## src/rtl/ahb_slave_if_param.sv

```systemverilog
// AHB front end of the AHB2APB bridge: decodes NUM_SLV equal APB regions, captures the
// transfer, stalls the bus with wait states while the APB side works, and returns ERROR on bad accesses.
module ahb_slave_if_param #(
  parameter int                ADDR_W    = 32,
  parameter int                DATA_W    = 32,
  parameter int                NUM_SLV   = 3,
  parameter logic [ADDR_W-1:0] BASE_ADDR = ADDR_W'(32'h4000_0000),
  parameter int                RGN_LOG2  = 12
) (
  input  logic               HCLK,
  input  logic               HRESET,
  input  logic [ADDR_W-1:0]  HADDR,
  input  logic [DATA_W-1:0]  HWDATA,
  input  logic [1:0]         HTRANS,
  input  logic               HWRITE,
  input  logic [2:0]         HSIZE,
  input  logic               HREADYin,
  input  logic [DATA_W-1:0]  PRDATA,
  input  logic               xfer_done,
  output logic [DATA_W-1:0]  HRDATA,
  output logic               HREADYout,
  output logic [1:0]         HRESP,
  output logic               valid,
  output logic [ADDR_W-1:0]  HADDR_Q,
  output logic [DATA_W-1:0]  HWDATA_Q,
  output logic               HWRITE_Q,
  output logic [2:0]         HSIZE_Q,
  output logic [NUM_SLV-1:0] TEMP_SEL
);

  typedef enum logic [2:0] {
    S_IDLE  = 3'd0,
    S_WDATA = 3'd1,
    S_PEND  = 3'd2,
    S_DONE  = 3'd3,
    S_ERR1  = 3'd4,
    S_ERR2  = 3'd5
  } state_e;

  localparam int              SIZE_MAX = $clog2(DATA_W / 8);
  // One bit wider than the address so a map reaching the top of the address space still compares correctly.
  localparam logic [ADDR_W:0] RGN_SPAN = (ADDR_W + 1)'(NUM_SLV) << RGN_LOG2;

  state_e              state_q, state_d;
  logic [ADDR_W-1:0]   haddr_q, haddr_d;
  logic [DATA_W-1:0]   hwdata_q, hwdata_d;
  logic [DATA_W-1:0]   hrdata_q, hrdata_d;
  logic                hwrite_q, hwrite_d;
  logic [2:0]          hsize_q, hsize_d;
  logic [NUM_SLV-1:0]  temp_sel_q, temp_sel_d;
  logic                hready_q, hready_d;
  logic [1:0]          hresp_q, hresp_d;
  logic                valid_q, valid_d;

  logic                accept_s;
  logic [ADDR_W-1:0]   offset_s;
  logic [ADDR_W-1:0]   rgn_idx_s;
  logic                hit_s;
  logic [6:0]          align_mask_s;
  logic                dec_err_s;
  logic [NUM_SLV-1:0]  sel_s;

  // Address decode and alignment check of the address-phase inputs
  always_comb begin
    offset_s     = HADDR - BASE_ADDR;
    rgn_idx_s    = offset_s >> RGN_LOG2;
    hit_s        = ({1'b0, offset_s} < RGN_SPAN);
    align_mask_s = ~(7'h7F << HSIZE);
    dec_err_s    = !hit_s || (HSIZE > 3'(SIZE_MAX)) || (|(HADDR[6:0] & align_mask_s));
    sel_s        = '0;
    for (int i = 0; i < NUM_SLV; i++) begin
      sel_s[i] = hit_s && (rgn_idx_s == ADDR_W'(i));
    end
    accept_s = ((state_q == S_IDLE) || (state_q == S_DONE) || (state_q == S_ERR2)) &&
               HREADYin && HTRANS[1];
  end

  // Next-state logic
  always_comb begin
    state_d = state_q;
    case (state_q)
      S_IDLE, S_DONE, S_ERR2: begin
        if (accept_s) begin
          if (dec_err_s) begin
            state_d = S_ERR1;
          end else if (HWRITE) begin
            state_d = S_WDATA;
          end else begin
            state_d = S_PEND;
          end
        end else begin
          state_d = S_IDLE;
        end
      end
      S_WDATA: state_d = S_PEND;
      S_PEND: begin
        if (xfer_done) begin
          state_d = S_DONE;
        end else begin
          state_d = S_PEND;
        end
      end
      S_ERR1:  state_d = S_ERR2;
      default: state_d = S_IDLE;
    endcase
  end

  // Captured transfer attributes, write data and read data
  always_comb begin
    haddr_d    = haddr_q;
    hwrite_d   = hwrite_q;
    hsize_d    = hsize_q;
    temp_sel_d = temp_sel_q;
    hwdata_d   = hwdata_q;
    hrdata_d   = hrdata_q;
    if (accept_s) begin
      haddr_d    = HADDR;
      hwrite_d   = HWRITE;
      hsize_d    = HSIZE;
      temp_sel_d = dec_err_s ? '0 : sel_s;
    end else begin
      haddr_d    = haddr_q;
      temp_sel_d = temp_sel_q;
    end
    if (state_q == S_WDATA) begin
      hwdata_d = HWDATA;
    end else begin
      hwdata_d = hwdata_q;
    end
    if ((state_q == S_PEND) && xfer_done && !hwrite_q) begin
      hrdata_d = PRDATA;
    end else begin
      hrdata_d = hrdata_q;
    end
  end

  // Moore outputs decoded from the next state so they leave a flop
  always_comb begin
    hready_d = 1'b1;
    hresp_d  = 2'b00;
    valid_d  = 1'b0;
    case (state_d)
      S_IDLE:  begin hready_d = 1'b1; hresp_d = 2'b00; end
      S_WDATA: begin hready_d = 1'b0; hresp_d = 2'b00; end
      S_PEND:  begin hready_d = 1'b0; hresp_d = 2'b00; valid_d = 1'b1; end
      S_DONE:  begin hready_d = 1'b1; hresp_d = 2'b00; end
      S_ERR1:  begin hready_d = 1'b0; hresp_d = 2'b01; end
      S_ERR2:  begin hready_d = 1'b1; hresp_d = 2'b01; end
      default: begin hready_d = 1'b1; hresp_d = 2'b00; end
    endcase
  end

  // State and datapath registers; reset drops any transfer in flight
  always_ff @(posedge HCLK or posedge HRESET) begin
    if (HRESET) begin
      state_q    <= S_IDLE;
      haddr_q    <= '0;
      hwdata_q   <= '0;
      hrdata_q   <= '0;
      hwrite_q   <= 1'b0;
      hsize_q    <= 3'd0;
      temp_sel_q <= '0;
      hready_q   <= 1'b1;
      hresp_q    <= 2'b00;
      valid_q    <= 1'b0;
    end else begin
      state_q    <= state_d;
      haddr_q    <= haddr_d;
      hwdata_q   <= hwdata_d;
      hrdata_q   <= hrdata_d;
      hwrite_q   <= hwrite_d;
      hsize_q    <= hsize_d;
      temp_sel_q <= temp_sel_d;
      hready_q   <= hready_d;
      hresp_q    <= hresp_d;
      valid_q    <= valid_d;
    end
  end

  assign HRDATA    = hrdata_q;
  assign HREADYout = hready_q;
  assign HRESP     = hresp_q;
  assign valid     = valid_q;
  assign HADDR_Q   = haddr_q;
  assign HWDATA_Q  = hwdata_q;
  assign HWRITE_Q  = hwrite_q;
  assign HSIZE_Q   = hsize_q;
  assign TEMP_SEL  = temp_sel_q;

endmodule
```

## config.mk

```make
export PLATFORM = asap7
export DESIGN_NAME = ahb_slave_if_param
export DESIGN_NICKNAME = d
export VERILOG_FILES = /design/src/rtl/ahb_slave_if_param.sv
export SDC_FILE = /design/constraint.sdc
export NUM_CORES = 1
export LEC_CHECK = 0
export BUFFER_PORTS_ARGS = -buffer_cell BUFx2_ASAP7_75t_R
export CAP_MARGIN = 20
export CORE_ASPECT_RATIO = 0.6
export CORE_MARGIN = 1.5
export CORE_UTILIZATION = 55
export CORNER = BC
export CTS_CLUSTER_SIZE = 40
export DETAILED_ROUTE_END_ITERATION = 10
export GPL_ROUTABILITY_DRIVEN = 0
export PLACE_DENSITY_LB_ADDON = 0.15
export SYNTH_ARGS = -nofsm -noshare
export SYNTH_HDL_FRONTEND = slang
export SYNTH_SLANG_ARGS = --single-unit
```

## constraint.sdc

```tcl
# times in ps, capacitances in fF
create_clock -name HCLK -period 810 [get_ports HCLK]
set_input_delay 81 -clock HCLK [delete_from_list [all_inputs] [get_ports HCLK]]
set_output_delay 81 -clock HCLK [all_outputs]
set_load 10 [all_outputs]
```

# After elaboration in Yosys (flattened, before gate mapping)
# Cells that the tools add are included.
# classes
add_sub_neg	1
multipliers	0
div_mod_pow	0
magnitude_cmp	2
n_eq_ne	11
shift	1
n_mux	9
bitwise	2
n_reduce_logical	19
# op_table
op	n
$logic_not A32 Y1	1
$lt A32 B14 Y1 const B	1
$sub A32 B31 Y32 const B	1
$eq A20 B1 Y1 const B	1
$eq A20 B2 Y1 const B	1
$eq A3 B3 Y1 const B	4
$pmux W3 S4	1
$eq A3 B2 Y1 const B	3
$mux W3	3
$and A7 B7 Y7	1
$logic_and A1 B1 Y1	7
$not A7 Y7	1
$reduce_or A7 Y1	1
$shl A7 B3 Y7 const A	1
$eq A3 B1 Y1 const B	2
$reduce_or A3 Y1	2
$logic_or A1 B1 Y1	4
$mux W1	4
$gt A3 B2 Y1 const B	1
$logic_not A3 Y1	1
$logic_not A1 Y1	2
$mux W2	1
$reduce_or A2 Y1	1
# totals
ff_bits	110
latch_bits	0
ram_bits	0
mem_bits_ro	0
in_bits	106
out_inout_bits	107
wordCells	55
n_memories	0

# Longest topological paths before layout
# Gate-level depths: netlist of run 1.
# depth
word_depth	11
depth_mapped	6
mapped_depth_nobuf	4

# Least setup slack after synthesis of run 1
# No wires, ideal clock.
# synth_timing
path_kind	input to register
from	input port HADDR[24]
to	register temp_sel_q[0] (netlist: TEMP_SEL[0])
setup_ps	15.0
arrival_ps	184.2
required_time_ps	795.0
setup_slack_ps	610.8
cell_stages	4
n_path_buf	0
path_cell_list	OR4x1 -> AOI21x1 -> AND5x1 -> AO32x1
# synth_between
elab_chain_cells	6
word_cells_on_any_way	8
classes_between	add/sub (1); order compare (1); mux (1); reduce/logical (5)
# synth_lines
element	line_no	source
start, declared	12	input logic [ADDR_W-1:0] HADDR,
$sub A32 B31 Y32 (*)	65	offset_s = HADDR - BASE_ADDR;
$lt A32 B14 Y1	67	hit_s = ({1'b0, offset_s} < RGN_SPAN);
$logic_not A1 Y1	69	dec_err_s = !hit_s || (HSIZE > 3'(SIZE_MAX)) || (|(HADDR[6:0] & align_mask_s));
$logic_or A1 B1 Y1 (2 in series)	69	
$mux W3 (*)	120	temp_sel_d = dec_err_s ? '0 : sel_s;
end signal, assigned	173	temp_sel_q <= temp_sel_d;
end, declared	50	logic [NUM_SLV-1:0] temp_sel_q, temp_sel_d;
# Every way passes the cells marked *; elsewhere a longest branch is shown, timed or not.
# A chain may end at the register's enable or synchronous reset.

# Worst setup path after layout of run 1
# layout_timing
from	register state_q[1]
to	register haddr_q[10] (netlist: HADDR_Q[10])
# layout_between
elab_chain_cells	5
word_cells_on_any_way	7
classes_between	eq/ne (2); reduce/logical (5)
# layout_lines
element	line_no	source
start, declared	44	state_e state_q, state_d;
start signal, assigned	167	state_q <= state_d;
$eq A3 B2 Y1 / $logic_not A3 Y1 (equally long branches)	74	accept_s = ((state_q == S_IDLE) || (state_q == S_DONE) || (state_q == S_ERR2)) &&
$logic_or A1 B1 Y1	74	
$logic_or A1 B1 Y1 (*)	74	
$logic_and A1 B1 Y1 (*)	74	
$logic_and A1 B1 Y1 (*)	75	HREADYin && HTRANS[1];
end signal, assigned	168	haddr_q <= haddr_d;
end, declared	45	logic [ADDR_W-1:0] haddr_q, haddr_d;
# Marked as above.

==> flow_metrics.py, run 1 <==
metrics = {
    "clocking": {
        "postCtsHoldBufs": 0,
        "cts_tree": "built",
        "numClockSinks": 108,
        "clock_path_buffers": 2,
        "clkTransAtPathRegs_ps": 23,
        "numCtsBuffers": 9,
        "post_cts_sizing_count": 0,
        "cts_setup_buffers": 0,
        "cts_root_buffer": "BUFx4_ASAP7_75t_R",
        "cts_htree_levels": 3,
        "worst_skew_pair.late_latency_ps": 49,
    },
    "layout": {
        "fill_cells": 690,
        "fin_area_sq_um": 93.05,
        "post_route_cells_drive_above_1_share": 0.4271,
        "most_frequent_cells_in_the_layout": "210 x BUFx2_ASAP7_75t_R, 113 x INVx1_ASAP7_75t_R, 108 x DFFASRHQNx1_ASAP7_75t_R, 108 x TIEHIx1_ASAP7_75t_R, 100 x OA21x2_ASAP7_75t_R",
        "number_of_standard_cells_in_the_final_layout_excluding_fillers": 860,
        "utilization": 0.7332,
        "n_antenna_cell": 0,
        "fin_nets": 897,
        "layout-area-overhead-vs-synth_pct": 29.58,
        "final_common_cell": "BUFx2_ASAP7_75t_R",
    },
    "die": {
        "start_util": 0.5658,
        "die_h_um": 11.85,
        "io_pins": 213,
        "standard_cell_core_area_sq_um": 126.9,
        "rows": 32,
        "die-area_sq_um": 210.4,
        "dieWidth_um": 17.75,
    },
    "timing": {
        "max_slew.worst_pin.slew_ps": 249.2,
        "timing.setup.tns_ps": 0,
        "finClkSkew_ps": 3.448,
        "post-route-min-period_ps": 393.8,
        "timing.fmax_ghz": 2.539,
        "timing_hold_violations_final": 0,
        "setup_viol_count_final": 0,
        "fin_crit_sh": 0.4862,
        "slew_headroom": 0.2212,
        "final-max-slew-violation-count": 0,
        "rsz0062_at_grt": "false",
    },
    "synth": {
        "ys_seq_area_frac": 0.5702,
        "combinational_family_with_the_most_area_after_synthesis": "compound AO/OA/AOI/OAI gates",
        "post_synth_instance_area_sq_um": 71.81,
        "synthAdderAreaFrac": 0,
        "synth-simple-area-share": 0.1090,
        "postSynthRegisterBits": 108,
        "synth_area_per_cell_sq_um": 0.1465,
        "yosysWarningCount": 1,
        "synthCells": 490,
        "netlist-cell-type-count": 27,
        "post_synth_xor_area_fraction": 0.002234,
        "synth_compound_area_frac": 0.2108,
    },
    "power_and_ir_drop": {
        "power.internal_w": 0.0006648,
        "power.density_nw_per_um2": 14050,
        "part_of_the_power_in_combinational_logic": 0.596,
        "power.share.clock": 0.087,
        "max-vdd-ir-drop_mv": 3.287,
        "p_sw_frac": 0.4915,
        "power.static_leakage_nw": 43.61,
        "power.net_switching_w": 0.0006426,
        "power.sequential.fraction": 0.317,
    },
    "worst_setup_path": {
        "worstPathBufferInverterCount": 1,
        "critical_path_arrival_ps": 431,
        "critical_path_required_ps": 847,
        "critical_path.max_fanout": 40,
        "cp_num_cells": 4,
        "cp_cell_sequence": "INVx2 -> OR4x1 -> NAND2x1 -> OA21x2",
        "regToRegEndpoint": "HADDR_Q[10]",
        "critical_path.max_stage_delay_ps": 153,
        "type_of_element_launching_the_critical_path": "flop",
        "rr_startpoint": "state_q[1]",
        "setup.worst_path.class": "reg2reg",
        "critPathTopFamily": "simple AND/OR/NAND/NOR gates",
        "rrSetupSlack_ps": 416,
        "endpoint_type_of_the_worst_setup_path": "flop",
        "critPathSlowestCell": "NAND2x1_ASAP7_75t_R",
        "r2r.worst_path.cells": 4,
    },
    "place": {
        "placedCellCount": 844,
        "portBuffers": 210,
        "placedInstanceArea_sq_um": 91.24,
        "dp_hpwl_um": 1272,
    },
    "detailed_routing": {
        "drt_drc_violations_left": 0,
        "wl_m4_um": 212,
        "route.antenna.remaining_nets": 0,
        "detail_route.wirelength.m2_um": 588,
        "first_drt_pass_iteration_count": 2,
        "wirelength_um": 1663,
        "m3_wirelength_um": 723,
        "post_drt_wl_per_cell_um": 1.934,
        "iteration_0_drc_count_of_the_detailed_router": 96,
        "route.vias.total": 5411,
        "via_per_inst": 6.292,
    },
    "min_path": {
        "hold_end": "HADDR_Q[12]",
        "min_from": "HADDR_Q[12]",
        "holdCritPathClass": "reg2reg",
        "cell_count_of_the_worst_hold_path": 1,
    },
    "flow_run": {
        "drv.max_cap_violation_count": 0,
    },
    "global_routing": {
        "grt_max_degree": 65,
        "grt_first_pass_wirelength_um": 2588,
        "grt_pass1_vias": 5000,
        "grt_usage": 0.09501,
        "overflow": 0,
    },
    "status": {
        "result_of_the_run": "completed",
    },
}
-- layer usage --
| layer | global-route usage | vias to the layer above | share of wire |
|---|---|---|---|
| M2 | 0.2079 | 2836 | 0.35 |
| M1 | - | 2004 | - |
| M4 | 0.04982 | 141 | 0.13 |
| M5 | 0.04028 | 4 | 0.082 |
| M7 | 0 | - | 0 |
| M6 | 0 | 0 | 0 |
| M3 | 0.1734 | 426 | 0.43 |
-- worst max path at each step --
stage | startpoint | endpoint | slack, ps
after floorplan | HRESET | HREADYout | 447
after global placement | HREADYin | HADDR_Q[18] | 396
after detailed placement | HREADYin | HADDR_Q[10] | 393
after CTS | state_q[1] | TEMP_SEL[2] | 423
after global routing | state_q[1] | HADDR_Q[10] | 401
final | state_q[1] | HADDR_Q[10] | 416
-- layout make-up --
type | instances | area (sq um) | area share
clock buffer | 12 | 1.443 | 0.01551
clock inverter | 4 | 0.3645 | 0.003917
inverter | 116 | 5.118 | 0.05500
multi-input combinational | 236 | 23.15 | 0.2488
sequential | 108 | 40.94 | 0.4400
tap | 64 | 1.866 | 0.02006
tie | 109 | 4.768 | 0.05124
timing repair buffer | 211 | 15.40 | 0.1655
-- cell usage after synthesis --
| library cell | number | area share |
|---|---|---|
| OR3x1_ASAP7_75t_R | 3 | 0.0037 |
| OR4x1_ASAP7_75t_R | 6 | 0.0085 |
| AOI21x1_ASAP7_75t_R | 4 | 0.0065 |
| AND2x4_ASAP7_75t_R | 1 | 0.0020 |
| OR3x2_ASAP7_75t_R | 1 | 0.0014 |
| NAND2x1_ASAP7_75t_R | 66 | 0.080 |
| BUFx6f_ASAP7_75t_R | 4 | 0.0081 |
| TIELOx1_ASAP7_75t_R | 1 | 0.00061 |
| TIEHIx1_ASAP7_75t_R | 1 | 0.00061 |
| XOR2x2_ASAP7_75t_R | 1 | 0.0022 |
| AND3x1_ASAP7_75t_R | 4 | 0.0049 |
| BUFx4f_ASAP7_75t_R | 1 | 0.0016 |
| AO31x2_ASAP7_75t_R | 3 | 0.0097 |
| OR5x1_ASAP7_75t_R | 1 | 0.0016 |
| AND5x1_ASAP7_75t_R | 1 | 0.0016 |
| OAI22x1_ASAP7_75t_R | 1 | 0.0020 |
| AO32x1_ASAP7_75t_R | 3 | 0.0049 |
| BUFx3_ASAP7_75t_R | 12 | 0.015 |
| INVx1_ASAP7_75t_R | 114 | 0.069 |
| OA21x2_ASAP7_75t_R | 100 | 0.14 |
| AO21x1_ASAP7_75t_R | 36 | 0.044 |
| BUFx2_ASAP7_75t_R | 11 | 0.011 |
| INVx2_ASAP7_75t_R | 2 | 0.0016 |
| OAI21x1_ASAP7_75t_R | 1 | 0.0016 |
| AND2x2_ASAP7_75t_R | 2 | 0.0024 |
| DFFASRHQNx1_ASAP7_75t_R | 108 | 0.57 |
| NOR2x1_ASAP7_75t_R | 2 | 0.0024 |
-- stage by stage --
step,total power [W],hold WS (ps),setup slack (ps)
2_1_floorplan,0.001049,38.03,447.1
3_3_place_gp,0.001193,39.82,396.2
3_5_place_dp,0.001201,39.30,393.2
4_1_cts,0.001311,40.23,422.8
5_1_grt,0.001342,40.05,401.2
6_report,0.001308,40.49,416.2
-- cell families after synthesis --
group                     Yosys count
AOI/OAI and AO/OA                 148
xor gates and xnor gates            1
buffers and inverters             144
DFF                               108
other                               2
and+or+nand+nor                    87
-- worst register-to-register path: cells and delay by family, from the launching register on --
| kind | cells | stage delay, ps |
|---|---|---|
| AO/OA/AOI/OAI | 1 | 53 |
| buffers and inverters | 1 | 14 |
| AND/OR/NAND/NOR | 2 | 259 |
| flip-flops | 1 | 57 |
-- registers in the layout, indices dropped and copies added, names as in the netlist --
signal and count:
valid 1, HWRITE_Q 1, state_q 2, HREADYout 1, HADDR_Q 32, TEMP_SEL 3, HWDATA_Q 32, HSIZE_Q 3
HRDATA 32, HRESP 1
-- power by group through the flow --
stage                     registers (W)  logic, W  clock network, W
after detailed placement       0.000421  0.000780                 0
after floorplan                0.000417  0.000632                 0
final                          0.000414  0.000780          0.000114
after global routing           0.000420  0.000803          0.000119
after CTS                      0.000414  0.000782          0.000115
after global placement         0.000419  0.000775                 0
Note: power is estimated with default switching activity, not from simulation.
==> run 2: changes to the inputs <==
--- a/config.mk
+++ b/config.mk
@@ -9,7 +9,7 @@
 export CAP_MARGIN = 20
 export CORE_ASPECT_RATIO = 0.6
 export CORE_MARGIN = 1.5
-export CORE_UTILIZATION = 55
+export CORE_UTILIZATION = 51
 export CORNER = BC
 export CTS_CLUSTER_SIZE = 40
 export DETAILED_ROUTE_END_ITERATION = 10
==> constraint.sdc (replaced) <==
# times in ps, capacitances in fF
create_clock -name HCLK -period 407 [get_ports HCLK]
set_input_delay 40.7 -clock HCLK [delete_from_list [all_inputs] [get_ports HCLK]]
set_output_delay 40.7 -clock HCLK [all_outputs]
set_load 10 [all_outputs]
==> run 2 against run 1 <==
Effect of this change:
- count of clock-buffer cells in the layout did not move
- final cell count up 3.3%
- die area is 6.2% higher
- power is 98% higher
- utilization down 3.6 points
- largest cell class unchanged
==> flow_metrics.py, run 2 (synthesis gave the netlist of run 1 again) <==
metrics = {
    "place": {
        "placedInstanceArea_sq_um": 91.80,
        "portBuffers": 210,
        "dp_worst_setup_slack_ps": 154.5,
        "dp_hpwl_um": 1299,
    },
    "clocking": {
        "cts_htree_levels": 3,
        "clock_path_buffers": 2,
        "cts_tree": "built",
        "numClockSinks": 108,
        "cts_root_buffer": "BUFx4_ASAP7_75t_R",
        "post_cts_sizing_count": 0,
        "numCtsBuffers": 9,
        "clkTransAtPathRegs_ps": 23,
        "worst_skew_pair.late_latency_ps": 49,
        "cts_setup_buffers": 0,
    },
    "detailed_routing": {
        "via_per_inst": 6.073,
        "route.antenna.remaining_nets": 0,
        "wirelength_um": 1689,
        "iteration_0_drc_count_of_the_detailed_router": 149,
        "first_drt_pass_iteration_count": 4,
        "post_drt_wl_per_cell_um": 1.902,
        "route.vias.total": 5393,
        "drt_drc_violations_left": 0,
    },
    "die": {
        "standard_cell_core_area_sq_um": 136.2,
        "rows": 33,
        "start_util": 0.5274,
        "dieWidth_um": 18.32,
        "die_h_um": 12.19,
        "die-area_sq_um": 223.3,
        "io_pins": 213,
    },
    "power_and_ir_drop": {
        "power.net_switching_w": 0.001280,
        "power.sequential.fraction": 0.318,
        "max-vdd-ir-drop_mv": 8.962,
        "part_of_the_power_in_combinational_logic": 0.601,
        "power.static_leakage_nw": 45.00,
        "power.density_nw_per_um2": 27270,
        "power.internal_w": 0.001309,
        "p_sw_frac": 0.4944,
        "power.share.clock": 0.082,
    },
    "layout": {
        "most_frequent_cells_in_the_layout": "233 x BUFx2_ASAP7_75t_R, 113 x INVx1_ASAP7_75t_R, 108 x DFFASRHQNx1_ASAP7_75t_R, 108 x TIEHIx1_ASAP7_75t_R, 100 x OA21x2_ASAP7_75t_R",
        "fin_nets": 923,
        "fin_area_sq_um": 94.95,
        "layout-area-overhead-vs-synth_pct": 32.22,
        "final_common_cell": "BUFx2_ASAP7_75t_R",
        "post_route_cells_drive_above_1_share": 0.4453,
        "n_antenna_cell": 0,
    },
    "timing": {
        "final_critical_path_setup_slack_ps": 138.9,
        "slew_headroom": 0.3294,
        "rsz0062_at_grt": "false",
        "max_slew.worst_pin.slew_ps": 214.6,
        "timing.fmax_ghz": 3.730,
        "fin_crit_sh": 0.6588,
        "timing_hold_violations_final": 0,
        "setup_viol_count_final": 0,
        "post-route-min-period_ps": 268.1,
        "final-max-slew-violation-count": 0,
        "finClkSkew_ps": 2.774,
        "timing.setup.tns_ps": 0,
    },
    "worst_setup_path": {
        "critical_path.max_fanout": 40,
        "r2r.worst_path.cells": 5,
        "type_of_element_launching_the_critical_path": "flop",
        "rrSetupSlack_ps": 139,
        "regToRegEndpoint": "HADDR_Q[9]",
        "setup.worst_path.start": "state_q[1]",
        "critical_path_arrival_ps": 306,
        "setup.worst_path.class": "reg2reg",
        "critical_path_required_ps": 445,
        "endpoint_type_of_the_worst_setup_path": "flop",
        "rr_startpoint": "state_q[1]",
    },
    "global_routing": {
        "grt_pass1_vias": 5021,
        "overflow": 0,
        "grt_max_degree": 65,
        "grt_usage": 0.08946,
        "grt_first_pass_wirelength_um": 2616,
    },
    "min_path": {
        "holdCritPathClass": "in2async",
    },
    "flow_run": {
        "drv.max_cap_violation_count": 0,
    },
    "status": {
        "result_of_the_run": "completed",
    },
}
==> run 2: timing repair <==
action / CTS / global route
setup endpoints to repair: 0 / 0
endpoints found under the hold margin: 0 / 21
hold buffers: 0 / 21
==> run 2: stage by stage <==
step	utilization	total power [W]	hold WS, ps	instances
CTS	0.6860	0.002597	0.9527	867
finish	0.6973	0.002589	2.143	888
global placement	0.6742	0.002376	39.87	851
global route	0.6973	0.002661	0.06733	888
floorplan	-	0.002088	38.03	597
detailed placement	0.6742	0.002390	39.50	851
==> run 2: area by class of cell <==
class | count | area [sq um]
Inverter | 116 | 5.118
Sequential cell | 108 | 40.94
Tap cell | 66 | 1.925
Fill cell | 764 | 41.22
Timing Repair Buffer | 237 | 17.42
Clock buffer | 12 | 1.239
Clock inverter | 4 | 0.3791
Multi-Input combinational cell | 236 | 23.15
Tie cell | 109 | 4.768
==> run 2: per-layer routing <==
metal	wire length (um)	track usage	vias up
M1	-	-	2056
M2	603	0.1920	2814
M3	745	0.1634	390
M4	211	0.04957	133
M5	128	0.03846	0
M6	0	0	0
M7	0	0	-
==> run 2: worst max-delay path: stages (launching register included) <==
cell and delay, ps:
DFFASRHQNx1_ASAP7_75t_R 58, XOR2x2_ASAP7_75t_R 28, OR3x2_ASAP7_75t_R 59, NAND2x1_ASAP7_75t_R 31, BUFx3_ASAP7_75t_R 32, OA21x2_ASAP7_75t_R 23
==> run 2: power by group through the flow <==
| stage | combinational [W] | clock, W | sequential (W) |
|---|---|---|---|
| after floorplan | 0.00126 | 0 | 0.000829 |
| after global placement | 0.00154 | 0 | 0.000833 |
| after detailed placement | 0.00155 | 0 | 0.000837 |
| after CTS | 0.00156 | 0.000215 | 0.000823 |
| after global routing | 0.00160 | 0.000225 | 0.000833 |
| final | 0.00155 | 0.000211 | 0.000823 |
==> run 2: worst max-delay path by stage <==
stage | end | slack [ps]
floorplan | HREADYout | 84
global placement | HADDR_Q[26] | 159
detailed placement | HSIZE_Q[1] | 154
CTS | HADDR_Q[30] | 150
global route | HADDR_Q[30] | 135
finish | HADDR_Q[9] | 139
==> run 3: changes to the inputs <==
--- a/config.mk
+++ b/config.mk
@@ -5,11 +5,12 @@
 export SDC_FILE = /design/constraint.sdc
 export NUM_CORES = 1
 export LEC_CHECK = 0
+export ABC_AREA = 1
 export BUFFER_PORTS_ARGS = -buffer_cell BUFx2_ASAP7_75t_R
 export CAP_MARGIN = 20
 export CORE_ASPECT_RATIO = 0.6
 export CORE_MARGIN = 1.5
-export CORE_UTILIZATION = 51
+export CORE_UTILIZATION = 46
 export CORNER = BC
 export CTS_CLUSTER_SIZE = 40
 export DETAILED_ROUTE_END_ITERATION = 10
==> constraint.sdc (replaced) <==
# times in ps, capacitances in fF
create_clock -name HCLK -period 240 [get_ports HCLK]
set_input_delay 24 -clock HCLK [delete_from_list [all_inputs] [get_ports HCLK]]
set_output_delay 24 -clock HCLK [all_outputs]
set_load 10 [all_outputs]
==> run 3 against run 2 <==
Effect of this change:
- count of clock-buffer cells in the layout is 1 lower
- final cell count is 20% higher
- utilization is 0.54 points higher
- first-iteration DRC count is 2.0% lower
- routed wire length is 12% higher
- global-route usage is 0.33 points higher
- non-clock buffer count is 145 higher
- synthesized cell count is 5.9% higher
- clock power is 76% higher
- critical path depth is 2 higher
- critical path type unchanged
- largest cell class unchanged
- largest power group unchanged
==> flow_metrics.py, run 3 <==
metrics = {
    "layout": {
        "post_route_cells_drive_above_1_share": 0.4132,
        "most_frequent_cells_in_the_layout": "375 x BUFx2_ASAP7_75t_R, 114 x INVx1_ASAP7_75t_R, 108 x DFFASRHQNx1_ASAP7_75t_R, 108 x TIEHIx1_ASAP7_75t_R, 101 x AO21x1_ASAP7_75t_R",
        "layout.area.seq_sq_um": 40.94,
        "utilization": 0.7027,
        "fill_cells": 796,
        "layout-area-overhead-vs-synth_pct": 47.47,
        "multiInputGateArea_sq_um": 24.19,
        "n_antenna_cell": 0,
        "fin_nets": 1098,
        "final_common_cell": "BUFx2_ASAP7_75t_R",
    },
    "power_and_ir_drop": {
        "max-vdd-ir-drop_mv": 17.44,
        "part_of_the_power_in_combinational_logic": 0.602,
        "power.internal_w": 0.001993,
        "p_sw_frac": 0.5201,
        "power.sequential.fraction": 0.309,
        "power.static_leakage_nw": 48.11,
        "power.net_switching_w": 0.002159,
        "power.share.clock": 0.089,
        "power.density_nw_per_um2": 38600,
    },
    "worst_setup_path": {
        "critical_path_arrival_ps": 245,
        "endpoint_type_of_the_worst_setup_path": "flop",
        "setup.worst_path.start": "state_q[0]",
        "rr_startpoint": "state_q[0]",
        "setup.worst_path.class": "reg2reg",
        "critical_path_required_ps": 278,
        "critical_path.max_fanout": 43,
        "type_of_element_launching_the_critical_path": "flop",
    },
    "synth": {
        "combinational_family_with_the_most_area_after_synthesis": "simple AND/OR/NAND/NOR gates",
        "ys_top_cells_by_count": "115 x INVx1_ASAP7_75t_R, 108 x DFFASRHQNx1_ASAP7_75t_R, 101 x AO21x1_ASAP7_75t_R, 84 x NOR2x1_ASAP7_75t_R, 35 x AND3x1_ASAP7_75t_R",
        "postSynthRegisterBits": 108,
        "netlist-cell-type-count": 29,
        "post_synth_instance_area_sq_um": 72.94,
        "post_synth_xor_area_fraction": 0,
        "synthArstFlopShare": 1.000,
        "count_leader_synth": "INVx1_ASAP7_75t_R",
        "post-synth-top-area-fraction": 0.5613,
        "synth_area_per_cell_sq_um": 0.1405,
        "yosysWarningCount": 1,
        "ys_seq_area_frac": 0.5613,
        "synthTopCellsByArea": "DFFASRHQNx1_ASAP7_75t_R 56%, AO21x1_ASAP7_75t_R 12%, NOR2x1_ASAP7_75t_R 10%",
        "synth_top_cell_by_area": "DFFASRHQNx1_ASAP7_75t_R",
        "synth_compound_area_frac": 0.1429,
        "synthCells": 519,
        "synthAdderAreaFrac": 0.001799,
        "synth-main-ff-cell": "DFFASRHQNx1_ASAP7_75t_R",
        "synth-simple-area-share": 0.1861,
    },
    "die": {
        "io_pins": 213,
        "standard_cell_core_area_sq_um": 153.1,
        "dieWidth_um": 19.26,
        "rows": 35,
        "die-area_sq_um": 245.6,
        "die_h_um": 12.75,
        "start_util": 0.4765,
    },
    "global_routing": {
        "grt_usage": 0.09275,
        "grt_pass1_vias": 6124,
        "grt_first_pass_wirelength_um": 2988,
        "grt_max_degree": 65,
        "overflow": 0,
    },
    "detailed_routing": {
        "route.vias.total": 6274,
        "iteration_0_drc_count_of_the_detailed_router": 146,
        "drt_drc_violations_left": 0,
        "post_drt_wl_per_cell_um": 1.776,
        "route.antenna.remaining_nets": 0,
        "via_per_inst": 5.880,
        "first_drt_pass_iteration_count": 4,
        "wirelength_um": 1895,
    },
    "timing": {
        "setup_viol_count_final": 0,
        "final-max-slew-violation-count": 0,
        "timing.fmax_ghz": 4.844,
        "rsz0062_at_grt": "false",
        "post-route-min-period_ps": 206.4,
        "timing.setup.tns_ps": 0,
        "slew_headroom": 0.5885,
        "timing_hold_violations_final": 0,
        "max_slew.worst_pin.slew_ps": 131.7,
        "finClkSkew_ps": 3.907,
        "fin_crit_sh": 0.8601,
    },
    "clocking": {
        "clkTransAtPathRegs_ps": 23,
        "postCtsHoldBufs": 164,
        "cts_tree": "built",
        "post_cts_sizing_count": 0,
        "numCtsBuffers": 9,
        "cts_root_buffer": "BUFx4_ASAP7_75t_R",
        "numClockSinks": 108,
        "cts_setup_buffers": 0,
        "cts_htree_levels": 3,
        "clock_path_buffers": 2,
        "worst_skew_pair.late_latency_ps": 50,
    },
    "min_path": {
        "holdCritPathClass": "in2reg",
        "min_from": "HADDR[0]",
    },
    "place": {
        "portBuffers": 210,
        "dp_hpwl_um": 1349,
    },
    "status": {
        "result_of_the_run": "completed",
    },
    "flow_run": {
        "drv.max_cap_violation_count": 0,
    },
}
## run 3: cell types whose count changed after synthesis, sizes merged, moves of 3 or more
cell,before,now
OAI21,1,5
AO21,36,101
NAND2,66,19
OR4,6,1
NOR2,2,86
OR3,4,1
AND3,4,35
OA21,100,1
AO31,3,0
## run 3: logic make-up after synthesis
family          Yosys count
other cells               2
simple gates            149
buf+inv                 145
fa+ha+maj                 1
compound gates          114
flops                   108
## run 3: metal layers
layer | GRT usage | wire length [um] | up-vias
M4 | 0.04284 | 258 | 123
M5 | 0.03024 | 102 | 0
M1 | - | - | 2411
M6 | 0 | 0 | 0
M7 | 0 | 0 | -
M2 | 0.2056 | 663 | 3245
M3 | 0.1787 | 871 | 495
## run 3: path summary, 6_finish.rpt
check	endpoint	slack [ps]	depth (start not counted)
setup / recovery	HADDR_Q[16]	34	7
setup reg to reg	HADDR_Q[16]	34	7
hold / removal	HADDR_Q[0]	3	3
max in group asynchronous	HRDATA[5]	163	5
hold reg to reg	TEMP_SEL[0]	40	1
min in group asynchronous	HWDATA_Q[28]	10	4
## run 3: cell type report
cell class                      instances  share of cell area
Sequential cell                       108              0.3806
Timing Repair Buffer                  382              0.2627
Multi-Input combinational cell        264              0.2249
Inverter                              118             0.04893
Tie cell                              109             0.04432
Tap cell                               70             0.01898
Clock buffer                           11             0.01084
Clock inverter                          5            0.008810
## run 3: worst max-delay path, stage by stage, from the launching register on
cell and delay (ps):
DFFASRHQNx1_ASAP7_75t_R 53, INVx2_ASAP7_75t_R 12, NAND2x1_ASAP7_75t_R 13, OAI21x1_ASAP7_75t_R 19, NOR2x2_ASAP7_75t_R 23, BUFx6f_ASAP7_75t_R 29
NOR2x1_ASAP7_75t_R 14, AO21x1_ASAP7_75t_R 14
## run 3: power by group through the flow
| stage | logic (W) | registers (W) | clock network (W) |
|---|---|---|---|
| detailed placement | 0.00243 | 0.00130 | 0 |
| finish | 0.00250 | 0.00128 | 0.000371 |
| floorplan | 0.00197 | 0.00129 | 0 |
| global placement | 0.00241 | 0.00130 | 0 |
| CTS | 0.00249 | 0.00128 | 0.000381 |
| global route | 0.00258 | 0.00130 | 0.000392 |
## run 3: through the flow
stage               total power, W  instance area [sq um]  hold slack, ps  worst slack, ps  cells
floorplan                 0.003253                  77.64           26.92            63.31    626
global placement          0.003710                  93.50           38.79            40.53    887
detailed placement        0.003732                  93.50           39.06            38.74    887
CTS                       0.004158                  107.6           1.352            32.39   1067
global route              0.004271                  107.6           1.548            26.09   1067
finish                    0.004152                  107.6           3.128            33.57   1067
